==> config.mk <==
export PLATFORM = asap7
export DESIGN_NAME = invaes_round_ctrl
export DESIGN_NICKNAME = d
export VERILOG_FILES = /design/src/rtl/invaes_round_ctrl.sv
export SDC_FILE = /design/constraint.sdc
export NUM_CORES = 1
export LEC_CHECK = 0
export BUFFER_PORTS_ARGS = -buffer_cell BUFx2_ASAP7_75t_R
export CORE_UTILIZATION = 57
export CORNER = TC
export CTS_CLUSTER_SIZE = 20
export DETAILED_ROUTE_END_ITERATION = 12
export HOLD_SLACK_MARGIN = 2.0
export PLACE_DENSITY_LB_ADDON = 0.12
export SLEW_MARGIN = 5
export SYNTH_ARGS = -nofsm -noshare
export SYNTH_HDL_FRONTEND = slang
export SYNTH_SLANG_ARGS = --single-unit
export TNS_END_PERCENT = 30
==> constraint.sdc <==
# times in ps, capacitances in fF
create_clock -name clk -period 292 [get_ports clk]
set_input_delay 14.6 -clock clk [delete_from_list [all_inputs] [get_ports clk]]
set_output_delay 14.6 -clock clk [all_outputs]
set_load 2 [all_outputs]
==> src/rtl/invaes_round_ctrl.sv <==
// Round sequencer for the inverse-AES datapath: key expansion, then the inverse rounds, then done.
// Optional macro INVAES_SYNC_SBOX_EN: two-cycle KEYEXP/ROUND/FINAL steps for a registered S-box ROM.
module invaes_round_ctrl #(
   parameter int NR = 10
) (
   input  logic       clk,
   input  logic       reset,
   input  logic       load,
   output logic       busy,
   output logic       done,
   output logic       rk_we,
   output logic [3:0] rk_idx,
   output logic [7:0] rcon,
   output logic       state_we,
   output logic [1:0] st_sel
);

   typedef enum logic [2:0] {IDLE, KEYEXP, INIT, ROUND, FINAL, DONE} state_t;

   localparam logic [3:0] NR_L = 4'(NR);

   state_t     state_reg, state_next;
   logic       load_q;
   logic [3:0] cnt_reg, cnt_next;
   logic [7:0] rcon_reg, rcon_next;
   logic       start;
   logic       step;

   function automatic logic [7:0] xtime(input logic [7:0] r);
      return {r[6:0], 1'b0} ^ (r[7] ? 8'h1b : 8'h00);
   endfunction

   assign start = load_q & ~load;

`ifdef INVAES_SYNC_SBOX_EN
   logic phase_reg, phase_next;

   // Phase 0 waits for the S-box ROM read; phase 1 commits. INIT never toggles it.
   always_comb begin
      phase_next = 1'b0;
      if (busy && state_reg != INIT && !load)
         phase_next = ~phase_reg;
   end

   always_ff @(posedge clk) begin
      if (reset)
         phase_reg <= 1'b0;
      else
         phase_reg <= phase_next;
   end

   assign step = phase_reg;
`else
   assign step = 1'b1;
`endif

   always_ff @(posedge clk) begin
      if (reset) begin
         state_reg <= IDLE;
         load_q    <= 1'b0;
         cnt_reg   <= 4'd0;
         rcon_reg  <= 8'h00;
      end else begin
         state_reg <= state_next;
         load_q    <= load;
         cnt_reg   <= cnt_next;
         rcon_reg  <= rcon_next;
      end
   end

   always_comb begin
      state_next = state_reg;
      cnt_next   = cnt_reg;
      rcon_next  = rcon_reg;
      busy       = 1'b0;
      done       = 1'b0;
      rk_we      = 1'b0;
      rk_idx     = 4'd0;
      rcon       = 8'h00;
      state_we   = 1'b0;
      st_sel     = 2'd0;

      case (state_reg)
         IDLE, DONE: begin
            done = (state_reg == DONE);
            if (start) begin
               state_next = KEYEXP;
               cnt_next   = 4'd1;
               rcon_next  = 8'h01;
            end else if (state_reg == DONE && load) begin
               state_next = IDLE;
            end
         end

         KEYEXP: begin
            busy   = 1'b1;
            rk_we  = step;
            rk_idx = cnt_reg;
            rcon   = rcon_reg;
            if (load) begin
               state_next = IDLE;
               cnt_next   = 4'd0;
            end else if (step) begin
               if (cnt_reg == NR_L) begin
                  state_next = INIT;
               end else begin
                  cnt_next  = cnt_reg + 4'd1;
                  rcon_next = xtime(rcon_reg);
               end
            end
         end

         INIT: begin
            busy     = 1'b1;
            state_we = 1'b1;
            st_sel   = 2'd0;
            rk_idx   = NR_L;
            if (load) begin
               state_next = IDLE;
               cnt_next   = 4'd0;
            end else begin
               state_next = ROUND;
               cnt_next   = NR_L - 4'd1;
            end
         end

         ROUND: begin
            busy     = 1'b1;
            state_we = step;
            st_sel   = 2'd1;
            rk_idx   = cnt_reg;
            if (load) begin
               state_next = IDLE;
               cnt_next   = 4'd0;
            end else if (step) begin
               if (cnt_reg == 4'd1)
                  state_next = FINAL;
               else
                  cnt_next = cnt_reg - 4'd1;
            end
         end

         FINAL: begin
            busy     = 1'b1;
            state_we = step;
            st_sel   = 2'd2;
            rk_idx   = 4'd0;
            if (load) begin
               state_next = IDLE;
               cnt_next   = 4'd0;
            end else if (step) begin
               state_next = DONE;
            end
         end

         default: state_next = IDLE;
      endcase
   end

endmodule

==> asap7_excerpts/config.mk <==
# From asap7/config.mk (excerpt)
# A value set with ?= is a default, which the design's own settings replace.
export DONT_USE_CELLS          = *x1p*_ASAP7* *xp*_ASAP7*
export DONT_USE_CELLS          += SDF* ICG*
export IO_PLACER_H             ?= M4
export IO_PLACER_V             ?= M5
export MIN_ROUTING_LAYER       ?= M2
export MIN_CLK_ROUTING_LAYER   ?= M4
export MAX_ROUTING_LAYER       ?= M7
==> asap7_excerpts/tech.lef <==
# From asap7/lef/asap7_tech_1x_201209.lef (excerpt)
LAYER M2
  TYPE ROUTING ;
  DIRECTION HORIZONTAL ;
  WIDTH 0.018 ;
  PITCH 0.045 0.036 ;
END M2
LAYER M3
  TYPE ROUTING ;
  DIRECTION VERTICAL ;
  PITCH 0.036 ;
  WIDTH 0.018 ;
END M3
LAYER M4
  TYPE ROUTING ;
  DIRECTION HORIZONTAL ;
  PITCH 0.048 ;
  WIDTH 0.024 ;
END M4
LAYER M5
  TYPE ROUTING ;
  DIRECTION VERTICAL ;
  PITCH 0.048 ;
  WIDTH 0.024 ;
END M5
LAYER M6
  TYPE ROUTING ;
  DIRECTION HORIZONTAL ;
  PITCH 0.064 ;
  WIDTH 0.032 ;
END M6
LAYER M7
  TYPE ROUTING ;
  DIRECTION VERTICAL ;
  PITCH 0.064 ;
  WIDTH 0.032 ;
  TYPE ROUTING ;
  DIRECTION VERTICAL ;
END M7
# From asap7/lef/asap7sc7p5t_28_R_1x_220121a.lef (excerpt)
SITE asap7sc7p5t
  CLASS CORE ;
  SIZE 0.054 BY 0.270 ;
END asap7sc7p5t
==> asap7_excerpts/setRC.tcl <==
# From asap7/setRC.tcl (excerpt)
# Resistance in kohm and capacitance in fF, per um of wire. Final timing uses extracted values instead.
set_layer_rc -layer M2 -resistance 4.62311E-02 -capacitance 1.84542E-01
set_layer_rc -layer M3 -resistance 3.63251E-02 -capacitance 1.53955E-01
set_layer_rc -layer M4 -resistance 2.03083E-02 -capacitance 1.89434E-01
set_layer_rc -layer M5 -resistance 1.93005E-02 -capacitance 1.71593E-01
set_layer_rc -layer M6 -resistance 1.18619E-02 -capacitance 1.76146E-01
set_layer_rc -layer M7 -resistance 1.25311E-02 -capacitance 1.47030E-01
set_wire_rc -signal -resistance 3.23151E-02 -capacitance 1.73323E-01
set_wire_rc -clock -resistance 5.13971E-02 -capacitance 1.44549E-01
==> asap7_excerpts/cells.lib <==
/* An excerpt, not the whole library; the values are those that the flow read. Cells: for some kinds
   of gate, the type with the most total area after synthesis of the first run. It also covers part
   of the worst setup path after layout of the first run. Delay tables are given for some arcs of
   that path. Units and nominal conditions, the same in each file, are given once. Everything else
   is left out. */
/* asap7/lib/NLDM/asap7sc7p5t_INVBUF_RVT_TT_nldm_220122.lib.gz */
library (asap7sc7p5t_INVBUF_RVT_TT_nldm_211120) {
  delay_model : table_lookup;
  capacitive_load_unit (1,ff);
  leakage_power_unit : "1pW";
  time_unit : "1ps";
  voltage_unit : "1V";
  nom_temperature : 25;
  nom_voltage : 0.7;
  operating_conditions (PVT_0P7V_25C) {
    process : 1;
    temperature : 25;
    voltage : 0.7;
  }
  lu_table_template (delay_template_7x7_x1) {
    variable_1 : input_net_transition;
    variable_2 : total_output_net_capacitance;
  }
  cell (BUFx2_ASAP7_75t_R) {
    area : 0.0729;
    pin (Y) {
      direction : output;
      function : "A";
      max_capacitance : 92.16;
      timing () {
        related_pin : "A";
        timing_sense : positive_unate;
        timing_type : combinational;
        cell_rise (delay_template_7x7_x1) {
          index_1 ("5, 10, 20, 40, 80, 160, 320");
          index_2 ("1.44, 2.88, 5.76, 11.52, 23.04, 46.08, 92.16");
          values ( \
            "17.1391, 20.4947, 26.5415, 38.1179, 60.9729, 106.576, 197.685", \
            "18.9382, 22.2233, 28.3809, 39.8884, 62.7182, 108.327, 199.436", \
            "22.2077, 25.515, 31.5351, 43.0399, 65.9169, 111.526, 202.637", \
            "27.6291, 31.04, 37.1229, 48.6769, 71.4952, 117.088, 208.215", \
            "34.9755, 38.488, 44.615, 56.2311, 79.1033, 124.755, 215.846", \
            "44.65, 48.4698, 54.6971, 66.3408, 89.2373, 135.164, 226.117", \
            "56.8816, 61.3067, 67.9985, 79.7046, 102.412, 148.057, 239.265" \
          );
        }
      }
    }
    pin (A) {
      direction : input;
      capacitance : 0.534279;
      rise_capacitance : 0.534279;
      fall_capacitance : 0.53423;
    }
  }
  cell (INVx1_ASAP7_75t_R) {
    area : 0.04374;
    pin (Y) {
      direction : output;
      function : "!A";
      max_capacitance : 46.08;
      timing () {
        related_pin : "A";
        timing_sense : negative_unate;
        timing_type : combinational;
        cell_rise (delay_template_7x7_x1) {
          index_1 ("5, 10, 20, 40, 80, 160, 320");
          index_2 ("0.72, 1.44, 2.88, 5.76, 11.52, 23.04, 46.08");
          values ( \
            "6.90715, 9.84125, 15.5755, 26.9756, 49.6911, 95.0852, 185.841", \
            "8.69936, 11.6159, 17.3129, 28.738, 51.4415, 96.774, 187.526", \
            "11.5932, 15.2686, 21.1646, 32.4575, 55.0418, 100.506, 191.151", \
            "15.6899, 20.6986, 28.2361, 39.9619, 62.513, 107.798, 198.791", \
            "21.0838, 28.1233, 38.7407, 54.3196, 77.9532, 123.03, 213.516", \
            "28.5652, 38.3047, 53.061, 74.7708, 106.1, 154.007, 243.749", \
            "38.8422, 52.0426, 72.259, 102.852, 146.785, 210.057, 305.864" \
          );
        }
      }
    }
    pin (A) {
      direction : input;
      capacitance : 0.619928;
      rise_capacitance : 0.619928;
      fall_capacitance : 0.619647;
    }
  }
}
/* asap7/lib/NLDM/asap7sc7p5t_OA_RVT_TT_nldm_211120.lib.gz */
library (asap7sc7p5t_OA_RVT_TT_nldm_211120) {
  cell (OA211x2_ASAP7_75t_R) {
    area : 0.11664;
    leakage_power () {
      value : 158.446;
    }
    pin (Y) {
      direction : output;
      function : "(A1 * B * C) + (A2 * B * C)";
      max_capacitance : 92.16;
    }
    pin (A1) {
      direction : input;
      capacitance : 0.488092;
      rise_capacitance : 0.483123;
      fall_capacitance : 0.488092;
    }
    pin (A2) {
      direction : input;
      capacitance : 0.516908;
      rise_capacitance : 0.516651;
      fall_capacitance : 0.516908;
    }
    pin (B) {
      direction : input;
      capacitance : 0.393812;
      rise_capacitance : 0.393812;
      fall_capacitance : 0.387549;
    }
    pin (C) {
      direction : input;
      capacitance : 0.404454;
      rise_capacitance : 0.404454;
      fall_capacitance : 0.395856;
    }
  }
}
/* asap7/lib/NLDM/asap7sc7p5t_SEQ_RVT_TT_nldm_220123.lib */
library (asap7sc7p5t_SEQ_RVT_TT_nldm_220123) {
  cell (DFFHQNx1_ASAP7_75t_R) {
    area : 0.2916;
    leakage_power () {
      value : 229.737;
    }
    pin (QN) {
      direction : output;
      function : "IQN";
      max_capacitance : 46.08;
    }
    pin (CLK) {
      direction : input;
      capacitance : 0.474736;
      rise_capacitance : 0.474467;
      fall_capacitance : 0.474736;
    }
    pin (D) {
      direction : input;
      capacitance : 0.558822;
      rise_capacitance : 0.558822;
      fall_capacitance : 0.555706;
    }
    ff (IQN,IQNN) {
      clocked_on : "CLK";
      next_state : "!D";
    }
  }
}
/* asap7/lib/NLDM/asap7sc7p5t_SIMPLE_RVT_TT_nldm_211120.lib.gz */
library (asap7sc7p5t_SIMPLE_RVT_TT_nldm_211120) {
  cell (AND2x2_ASAP7_75t_R) {
    area : 0.08748;
    leakage_power () {
      value : 149.786;
    }
    pin (Y) {
      direction : output;
      function : "(A * B)";
      max_capacitance : 92.16;
    }
    pin (A) {
      direction : input;
      capacitance : 0.483326;
      rise_capacitance : 0.483326;
      fall_capacitance : 0.470103;
    }
    pin (B) {
      direction : input;
      capacitance : 0.526322;
      rise_capacitance : 0.526025;
      fall_capacitance : 0.526322;
    }
  }
  cell (NOR2x1_ASAP7_75t_R) {
    area : 0.08748;
    leakage_power () {
      value : 82.0628;
    }
    pin (Y) {
      direction : output;
      function : "(!A * !B)";
      max_capacitance : 46.08;
    }
    pin (A) {
      direction : input;
      capacitance : 1.00136;
      rise_capacitance : 0.963743;
      fall_capacitance : 1.00136;
    }
    pin (B) {
      direction : input;
      capacitance : 1.01718;
      rise_capacitance : 1.01718;
      fall_capacitance : 1.01471;
    }
  }
}
* Use of the excerpt's cells after synthesis of the first run
** Cells by type
- DFFHQNx1 :: number 16, area of all instances 4.666 um^2
- OA211x2 :: number 11, area of all instances 1.283 um^2
- NOR2x1 :: number 12, area of all instances 1.050 um^2
- AND2x2 :: number 7, area of all instances 0.612 um^2
- BUFx2 :: number 6, area of all instances 0.437 um^2
- INVx1 :: number 8, area of all instances 0.350 um^2
- other types (27) :: number 85, area of all instances 9.360 um^2
- total :: number 145, area of all instances 17.758 um^2

* Worst setup path after layout of the first run, arc by arc
With extracted wires. A load is pins plus wire; the timer also models wire resistance, so a delay can differ from the table's value at that load.
** Start of the path
- Path kind :: reg-to-output
- Launch clock arrival :: 44.7 ps
** Arc by arc
- DFFHQNx2 :: pins CLK -> QN, transitions rise -> fall, wire delay to the input 0.0 ps, input transition 30.9 ps, fanout 6, load capacitance 4.54 fF, cell delay 76.3 ps
- BUFx3 :: pins A -> Y, transitions fall -> fall, wire delay to the input 0.6 ps, input transition 38.1 ps, fanout 10, load capacitance 6.43 fF, cell delay 34.2 ps
- OR2x2 :: pins A -> Y, transitions fall -> fall, wire delay to the input 0.5 ps, input transition 20.6 ps, fanout 3, load capacitance 2.16 fF, cell delay 29.0 ps
- INVx1 :: pins A -> Y, transitions fall -> rise, wire delay to the input 0.2 ps, input transition 13.9 ps, fanout 3, load capacitance 2.25 fF, cell delay 16.2 ps
- AO21x1 :: pins B -> Y, transitions rise -> rise, wire delay to the input 0.1 ps, input transition 23.5 ps, fanout 2, load capacitance 1.76 fF, cell delay 23.6 ps
- NOR2x1 :: pins B -> Y, transitions rise -> fall, wire delay to the input 0.1 ps, input transition 20.0 ps, fanout 1, load capacitance 0.64 fF, cell delay 11.3 ps
- INVx1 :: pins A -> Y, transitions fall -> rise, wire delay to the input 0.0 ps, input transition 13.8 ps, fanout 1, load capacitance 0.56 fF, cell delay 9.1 ps
- BUFx2 :: pins A -> Y, transitions rise -> rise, wire delay to the input 0.0 ps, input transition 9.4 ps, fanout 1, load capacitance 2.11 fF, cell delay 20.2 ps
** At the end point
- Arrival time :: 266.3 ps
- Data required time :: 277.4 ps
- Setup slack :: 11.1 ps

==> results_dict.tcl, run 1 <==
set metrics [dict create \
    drc 0 \
    synth-seq-cells 16 \
    critical_path.endpoint_type "output pin" \
    area_growth_pct 18.1 \
    port_buffers 20 \
    io_pins 21 \
    fmax_mhz 3560 \
    vias_per_cell 6.67 \
    peakVddDrop_uv 9890 \
    critPathMostFrequentCell "INVx1" \
    crit_chain "BUFx3 > OR2x2 > INVx1 > AO21x1 > NOR2x1 > INVx1 > BUFx2" \
    nNetsFinal 177 \
    maxSlewHeadroom 0.788 \
    ant_nets 0 \
    cts_tree "built" \
    synth_nets 148 \
    synthTopCellsByCount "16 x DFFHQNx1, 12 x NOR2x1, 11 x OA211x2" \
    clock_path_buffers 2 \
    path_buf_inv 4 \
    row_count 20 \
    cp_max_fo 10 \
    start_util 0.597 \
    slowest_delay_ps 76 \
    fin_worst_skew_ps 3.83 \
    synthCells 145 \
    drive_above_1_share 0.497 \
    synth_area_um2 17.8 \
    dpl.hpwl_um 259 \
    cts_root_buf "BUFx2" \
    synth.avg_cell_area_um2 0.122 \
    synth_top_area_frac 0.263 \
    routedWlPerCell_um 1.61 \
    async_reset_ff_frac 0 \
    critPathKind "flip-flop to output pin" \
    period_minus_slack_ps 281 \
    hold_viol_final 0 \
    die_h_um 7.58 \
    synth_warnings 1 \
    setup_tns_ps 0 \
    die_area_um2 57.5 \
    whs_ps 6.91 \
    r2r_slack_ps 16 \
    finalCritPeriodShare 0.962 \
    die_w_um 7.58 \
    setup_slack_ps 11.1 \
    synth.distinct_cells 33 \
    critical_path_arrival_ps 266 \
    largest_reg_flops 8 \
    finalSetupViolCount 0 \
    yosysMostFrequentCell "DFFHQNx1" \
    maxCapViolCount 0 \
    place_ws_ps 17.4 \
    insertedDiodeCount 0 \
    clk_latency_ps 45 \
    path_delay_family "buffers and inverters" \
    grt_pass1_vias 1295 \
    p_per_area_nw_per_um2 16400 \
    grt_pass1_wl_um 563 \
    ys_top_cells_by_area "DFFHQNx1 26%, OA211x2 7.2%, NOR2x1 5.9%" \
    yosys.area.top_type "DFFHQNx1" \
    drt_iter0_markers 43 \
    worst_slew_pin_slew_ps 67.8 \
    required_ps 277 \
    num-fill-cells 180 \
    crit_slowest_cell "DFFHQNx2" \
    num_vias 1421 \
    synth-seq-area-share 0.263 \
    status "complete, no violations" \
    cts_buffers 3 \
    overflow 0 \
    core_um2 29.7 \
    maxSlewViolCount 0 \
    clkSlewWorstSetupHoldPaths_ps 31 \
    htree_levels 1 \
    start_kind "flip-flop" \
    worstHoldPathType "primary input to flip-flop" \
    cts_num_sinks 16 \
    power_leakage_nw 20.3 \
    firstDrtPassIters 2 \
    globalRouteTotalUtil 0.0742 \
    totalWireLength_um 343 \
    grt_start_max_net_pins 13 \
    synth_ff_type "DFFHQNx1" \
    globalplace.congestion 0.494 \
]
-- path summary, 6_finish.rpt --
| check | from | depth (start not counted) | end |
|---|---|---|---|
| setup reg to reg | state_reg[0] | 6 | cnt_reg[1] |
| setup / recovery | state_reg[2] | 7 | busy |
| hold reg to reg | rcon_reg[0] | 1 | rcon_reg[0] |
| hold / removal | reset | 3 | rcon_reg[3] |
-- cells in the final DEF (no fill, tap or decap), types with 7 or more instances in the layout --
master / instances
AND2x2: 7
BUFx2: 25
BUFx3: 14
DFFHQNx1: 14
INVx1: 8
NAND2x1: 7
NOR2x1: 12
OA211x2: 11
OA21x2: 7
OR2x2: 7
-- kinds of logic after synthesis --
group / after synthesis / share of synthesized area
xor+xnor: 4 / 0.0361
buf+inv: 24 / 0.0993
flops: 16 / 0.263
compound gates: 47 / 0.323
simple gates: 54 / 0.278
-- timing repair --
action,in CTS,in global routing
resized for setup,1,1
endpoints found under the setup margin,1,1
hold endpoints to repair,8,0
hold buffers,2,0
setup buffers,1,6
-- tightest hold or removal path: stages --
cell and delay, ps:
BUFx2 13, BUFx2 27, AOI21x1 12
-- stage by stage --
stage	instances	instance area [um^2]	total power (W)	util
2_1_floorplan	145	17.8	0.000269	-
3_3_place_gp	200	19.9	0.000294	0.668
3_5_place_dp	200	19.9	0.000295	0.668
4_1_cts	207	20.4	0.000333	0.687
5_1_grt	213	21.0	0.000357	0.705
6_report	213	21.0	0.000345	0.705
-- final cells by class --
class / instances / area, um^2 / area share
multi-input combinational: 105 / 11.3 / 0.540
clock buffer: 4 / 0.335 / 0.0160
tap: 40 / 1.17 / 0.0556
sequential: 16 / 4.69 / 0.224
timing repair buffer: 36 / 2.83 / 0.135
inverter: 12 / 0.627 / 0.0299
-- layer usage --
metal	wire (um)	part of all wire	global-route usage
M2	131	0.38	0.178
M6	0	0	0
M3	165	0.48	0.142
M5	11	0.032	0.0197
M7	0	0	0
M4	34	0.099	0.0221
-- where the power goes --
group / switching, W / internal (W)
Sequential: 0.0000155 / 0.0000897
Combinational: 0.000103 / 0.0000983
Clock: 0.0000218 / 0.0000169
(Power assumes the default switching activity.)
==> run 2, diff against run 1 <==
- CELL_PAD_IN_SITES_DETAIL_PLACEMENT: not set -> 1
- CELL_PAD_IN_SITES_GLOBAL_PLACEMENT: not set -> 1
- CORE_UTILIZATION: 57 -> 44
==> run 2 against run 1 <==
Compared with the run above: die area rose by 21%; combinational power up 2%; critical path type unchanged; wire length increased by 16%; utilization is 16 points lower; power rose by 2.2%; global-route usage barely moved; largest power group unchanged; register-to-register slack about the same; cell area up 2.2%.
==> results_dict.tcl, run 2 (synthesis gave the netlist of run 1 again) <==
set metrics [dict create \
    status "complete, no violations" \
    worstHoldPathType "primary input to flip-flop" \
    clk_latency_ps 45 \
    largest_reg_flops 8 \
    nNetsFinal 178 \
    htree_levels 1 \
    critical_path_arrival_ps 266 \
    start_util 0.453 \
    required_ps 277 \
    finalSetupViolCount 0 \
    drt_iter0_markers 36 \
    clkSlewWorstSetupHoldPaths_ps 31 \
    cts_tree "built" \
    globalRouteTotalUtil 0.0744 \
    io_pins 21 \
    row_count 23 \
    die_w_um 8.35 \
    slowest_delay_ps 73 \
    globalplace.congestion 0.503 \
    dp_cells 209 \
    fin_worst_skew_ps 3.40 \
    crit_slowest_cell "DFFHQNx2" \
    insertedDiodeCount 0 \
    die_area_um2 69.8 \
    wl_m4_um 26 \
    finalCritPeriodShare 0.962 \
    cts_buffers 3 \
    overflow 0 \
    worst_slew_pin_slew_ps 68.5 \
    cp_max_fo 8 \
    hold_viol_final 0 \
    p_per_area_nw_per_um2 16400 \
    routedWlPerCell_um 1.81 \
    dpl.hpwl_um 311 \
    whs_path_depth 3 \
    crit_chain "INVx2 > OR3x1 > BUFx3 > NOR2x1 > BUFx2" \
    drc 0 \
    core_um2 39.2 \
    grt_pass1_wl_um 656 \
    m2Wirelength_um 160 \
    critical_path.endpoint_type "output pin" \
    rsz0062_at_grt "no" \
    mostFrequentLayoutCells "25 x BUFx2, 14 x DFFHQNx1, 13 x BUFx3" \
    port_buffers 20 \
    grt_pass1_vias 1400 \
    ff2ff_path_depth 6 \
    maxCapViolCount 0 \
    critPathKind "flip-flop to output pin" \
    setup_tns_ps 0 \
    vias_per_cell 6.58 \
    wl_m3_um 200 \
    period_minus_slack_ps 281 \
    cts_root_buf "BUFx2" \
    crit_cells 5 \
    num-fill-cells 298 \
    start_kind "flip-flop" \
    drive_above_1_share 0.511 \
    maxSlewHeadroom 0.786 \
    num_vias 1448 \
    maxSlewViolCount 0 \
    clock_path_buffers 2 \
    final_cells 220 \
    peakVddDrop_uv 3990 \
    die_h_um 8.35 \
    path_delay_family "buffers and inverters" \
    cts_num_sinks 16 \
    area_growth_pct 20.7 \
    grt_start_max_net_pins 13 \
    fmax_mhz 3560 \
    path_buf_inv 3 \
    ant_nets 0 \
    firstDrtPassIters 2 \
    totalWireLength_um 398 \
    power_leakage_nw 21.0 \
    final_common_cell "BUFx2" \
]
==> run 2: report_power, final <==
| group | leakage [nW] | switching, W | total (W) | internal, W |
|---|---|---|---|---|
| Combinational | 17.0 | 0.000105 | 0.000206 | 0.000101 |
| Clock | 0.341 | 0.0000218 | 0.0000387 | 0.0000169 |
| Sequential | 3.67 | 0.0000180 | 0.000108 | 0.0000900 |
==> run 2: path summary, 6_finish.rpt <==
kind	to	startpoint	slack, ps
hold reg to reg	rcon_reg[0]	rcon_reg[0]	68
setup / recovery	rcon[1]	state_reg[2]	11
setup reg to reg	cnt_reg[2]	state_reg[1]	17
hold / removal	state_reg[0]	reset	5
==> run 2: worst min-delay path, delay by kind of cell <==
kind / cells / cell delay (ps)
AOI/OAI and AO/OA: 1 / 12
buffers and inverters: 2 / 40
==> run 2: layout make-up <==
cell class	count	area [um^2]	share of cell area
Tap cell	46	1.34	0.0626
Inverter	12	0.642	0.0299
Multi-Input combinational cell	105	11.4	0.531
Sequential cell	16	4.69	0.219
Clock buffer	4	0.335	0.0156
Timing Repair Buffer	37	3.03	0.141
==> run 2: metrics by stage <==
step | setup WS, ps | hold WS, ps | util | cell area (um^2) | power [W]
floorplan | 33.1 | 21.7 | - | 17.8 | 0.000269
global placement | 26.5 | 44.2 | 0.519 | 20.4 | 0.000304
detailed placement | 23.9 | 44.5 | 0.519 | 20.4 | 0.000306
CTS | 1.03 | 5.09 | 0.535 | 21.0 | 0.000346
global route | 2.12 | 6.13 | 0.546 | 21.4 | 0.000365
finish | 11.0 | 4.51 | 0.546 | 21.4 | 0.000352
==> run 2: per-layer routing <==
metal,track usage,share of wire
M2,0.159,0.40
M3,0.160,0.50
M4,0.0145,0.065
M5,0.0273,0.025
M6,0,0
M7,0,0
==> run 2: timing repair <==
item,CTS,global route
setup buffers,1,4
cloned,0,0
hold buffers,2,0
resized for setup,3,2
setup endpoints to repair,2,3
hold endpoints to repair,8,0
==> run 3, diff against run 2 <==
- GPL_TIMING_DRIVEN: not set -> 0
- SETUP_SLACK_MARGIN: not set -> 15.0
==> run 3 against run 2 <==
Compared with the run above: clock power about the same; first-iteration DRC count grew 22%; wire length rose by 2.5%; fmax is 2.9% higher.
==> results_dict.tcl, run 3 (synthesis gave the netlist of run 1 again) <==
set metrics [dict create \
    status "complete, no violations" \
    drc 0 \
    final_cells 231 \
    cp_max_fo 10 \
    critical_path_arrival_ps 305 \
    clockPowerShare 0.104 \
    die_w_um 8.35 \
    port_buffers 19 \
    seq_power_share 0.293 \
    cts_num_sinks 16 \
    vias_per_cell 6.39 \
    maxCapViolCount 0 \
    clkSlewWorstSetupHoldPaths_ps 30 \
    die_area_um2 69.8 \
    globalRouteTotalUtil 0.0718 \
    peakVddDrop_uv 4150 \
    p_int_w 0.000220 \
    clk_latency_ps 45 \
    path_buf_inv 3 \
    worst_slew_pin_slew_ps 63.1 \
    maxSlewViolCount 0 \
    mostFrequentLayoutCells "27 x BUFx2, 16 x BUFx3, 15 x DFFHQNx1" \
    period_minus_slack_ps 273 \
    setup_slack_ps 18.8 \
    required_ps 324 \
    rsz0062_at_grt "yes" \
    largest_reg_flops 8 \
    io_pins 21 \
    totalWireLength_um 408 \
    pwr-share-comb 0.603 \
    finalSetupViolCount 0 \
    drive_above_1_share 0.562 \
    area_growth_pct 28.9 \
    dp_cells 210 \
    htree_levels 1 \
    cts_tree "built" \
    hold_viol_final 0 \
    overflow 0 \
    num_vias 1476 \
    crit_slowest_cell "DFFHQNx1" \
    nNetsFinal 189 \
    num-fill-cells 318 \
    critPathMostFrequentCell "BUFx6f" \
    core_um2 39.2 \
    critical_path.endpoint_type "flip-flop" \
    worstHoldPathType "primary input to flip-flop" \
    grt_start_max_net_pins 11 \
    setup_tns_ps 0 \
    ant_nets 0 \
    fin_util 0.583 \
    critPathKind "flip-flop to flip-flop" \
    row_count 23 \
    start_kind "flip-flop" \
    switchingPower_w 0.000150 \
    fmax_mhz 3660 \
    globalplace.congestion 0.501 \
    place_ws_ps 7.91 \
    routedWlPerCell_um 1.77 \
    finalCritPeriodShare 0.936 \
    insertedDiodeCount 0 \
    cts_buffers 3 \
    start_util 0.453 \
    cts_root_buf "BUFx2" \
    grt_pass1_vias 1397 \
    die_h_um 8.35 \
    clock_path_buffers 2 \
    p_per_area_nw_per_um2 16200 \
    drt_iter0_markers 44 \
    dpl.hpwl_um 304 \
    path_delay_family "simple AND/OR/NAND/NOR gates" \
    crit_chain "BUFx6f > BUFx6f > XOR2x2 > OR3x1 > OA21x2 > BUFx6f > OR3x1 > AOI21x1" \
    p_sw_frac 0.405 \
    maxSlewHeadroom 0.803 \
    firstDrtPassIters 2 \
    grt_pass1_wl_um 640 \
    power_leakage_nw 24.0 \
    final_common_cell "BUFx2" \
    fin_worst_skew_ps 3.32 \
    slowest_delay_ps 57 \
]
## run 3: changes by cell type in the layout (fill, tap and decap cells not counted), moves of 2 or more
cell    before  now
BUFx6f       2    7
NOR2x1      12    9
BUFx2       25   27
NOR2x2       0    3
BUFx3       13   16
## run 3: worst reg2reg max path: stages (launching register included)
cell and delay (ps):
DFFHQNx1 57, BUFx6f 22, BUFx6f 19, XOR2x2 27
OR3x1 37, OA21x2 28, BUFx6f 25, OR3x1 32
AOI21x1 13
## run 3: power by group through the flow
stage           Clock, W  Combinational (W)  Sequential (W)
2_1_floorplan          0           0.000161        0.000108
3_3_place_gp           0           0.000189        0.000111
3_5_place_dp           0           0.000192        0.000111
4_1_cts        0.0000387           0.000198        0.000107
5_1_grt        0.0000409           0.000232        0.000110
6_report       0.0000384           0.000223        0.000109
## run 3: through the flow
stage          hold WS, ps  total power [W]  area (um^2)
5_1_grt               6.11         0.000383         22.9
4_1_cts               6.30         0.000344         21.2
6_report              5.84         0.000370         22.9
3_5_place_dp          44.6         0.000303         20.5
2_1_floorplan         21.7         0.000269         17.8
3_3_place_gp          44.0         0.000300         20.5
## run 3: worst paths after layout
path	start	end	slack, ps	cells past startpoint
worst min-delay path	reset	rcon_reg[3]	6	3
worst max-delay path	state_reg[2]	rcon_reg[1]	19	8
worst min register to register	rcon_reg[0]	rcon_reg[0]	67	1
worst max register to register	state_reg[2]	rcon_reg[1]	19	8
## run 3: metal layers
layer / global-route usage / wire [um]
M7: 0 / 0
M6: 0 / 0
M3: 0.160 / 216
M2: 0.142 / 148
M4: 0.0163 / 29
M5: 0.0286 / 13
## run 3: final cells by class
| class | instances | area (um^2) | area share |
|---|---|---|---|
| repair buffers | 36 | 3.03 | 0.132 |
| plain buffers | 12 | 1.25 | 0.0548 |
| well taps | 46 | 1.34 | 0.0586 |
| inverters | 12 | 0.671 | 0.0293 |
| multi-input cells | 105 | 11.6 | 0.506 |
| flip-flops and latches | 16 | 4.68 | 0.204 |
| clock buffers | 4 | 0.335 | 0.0146 |
## run 3: what timing repair did
action	in CTS	in global routing
hold endpoints to repair	8	0
setup buffers	1	13
hold buffers	2	0
cloned	0	1
endpoints found under the setup margin	8	7
gates resized for setup	5	12
pin swaps	0	2
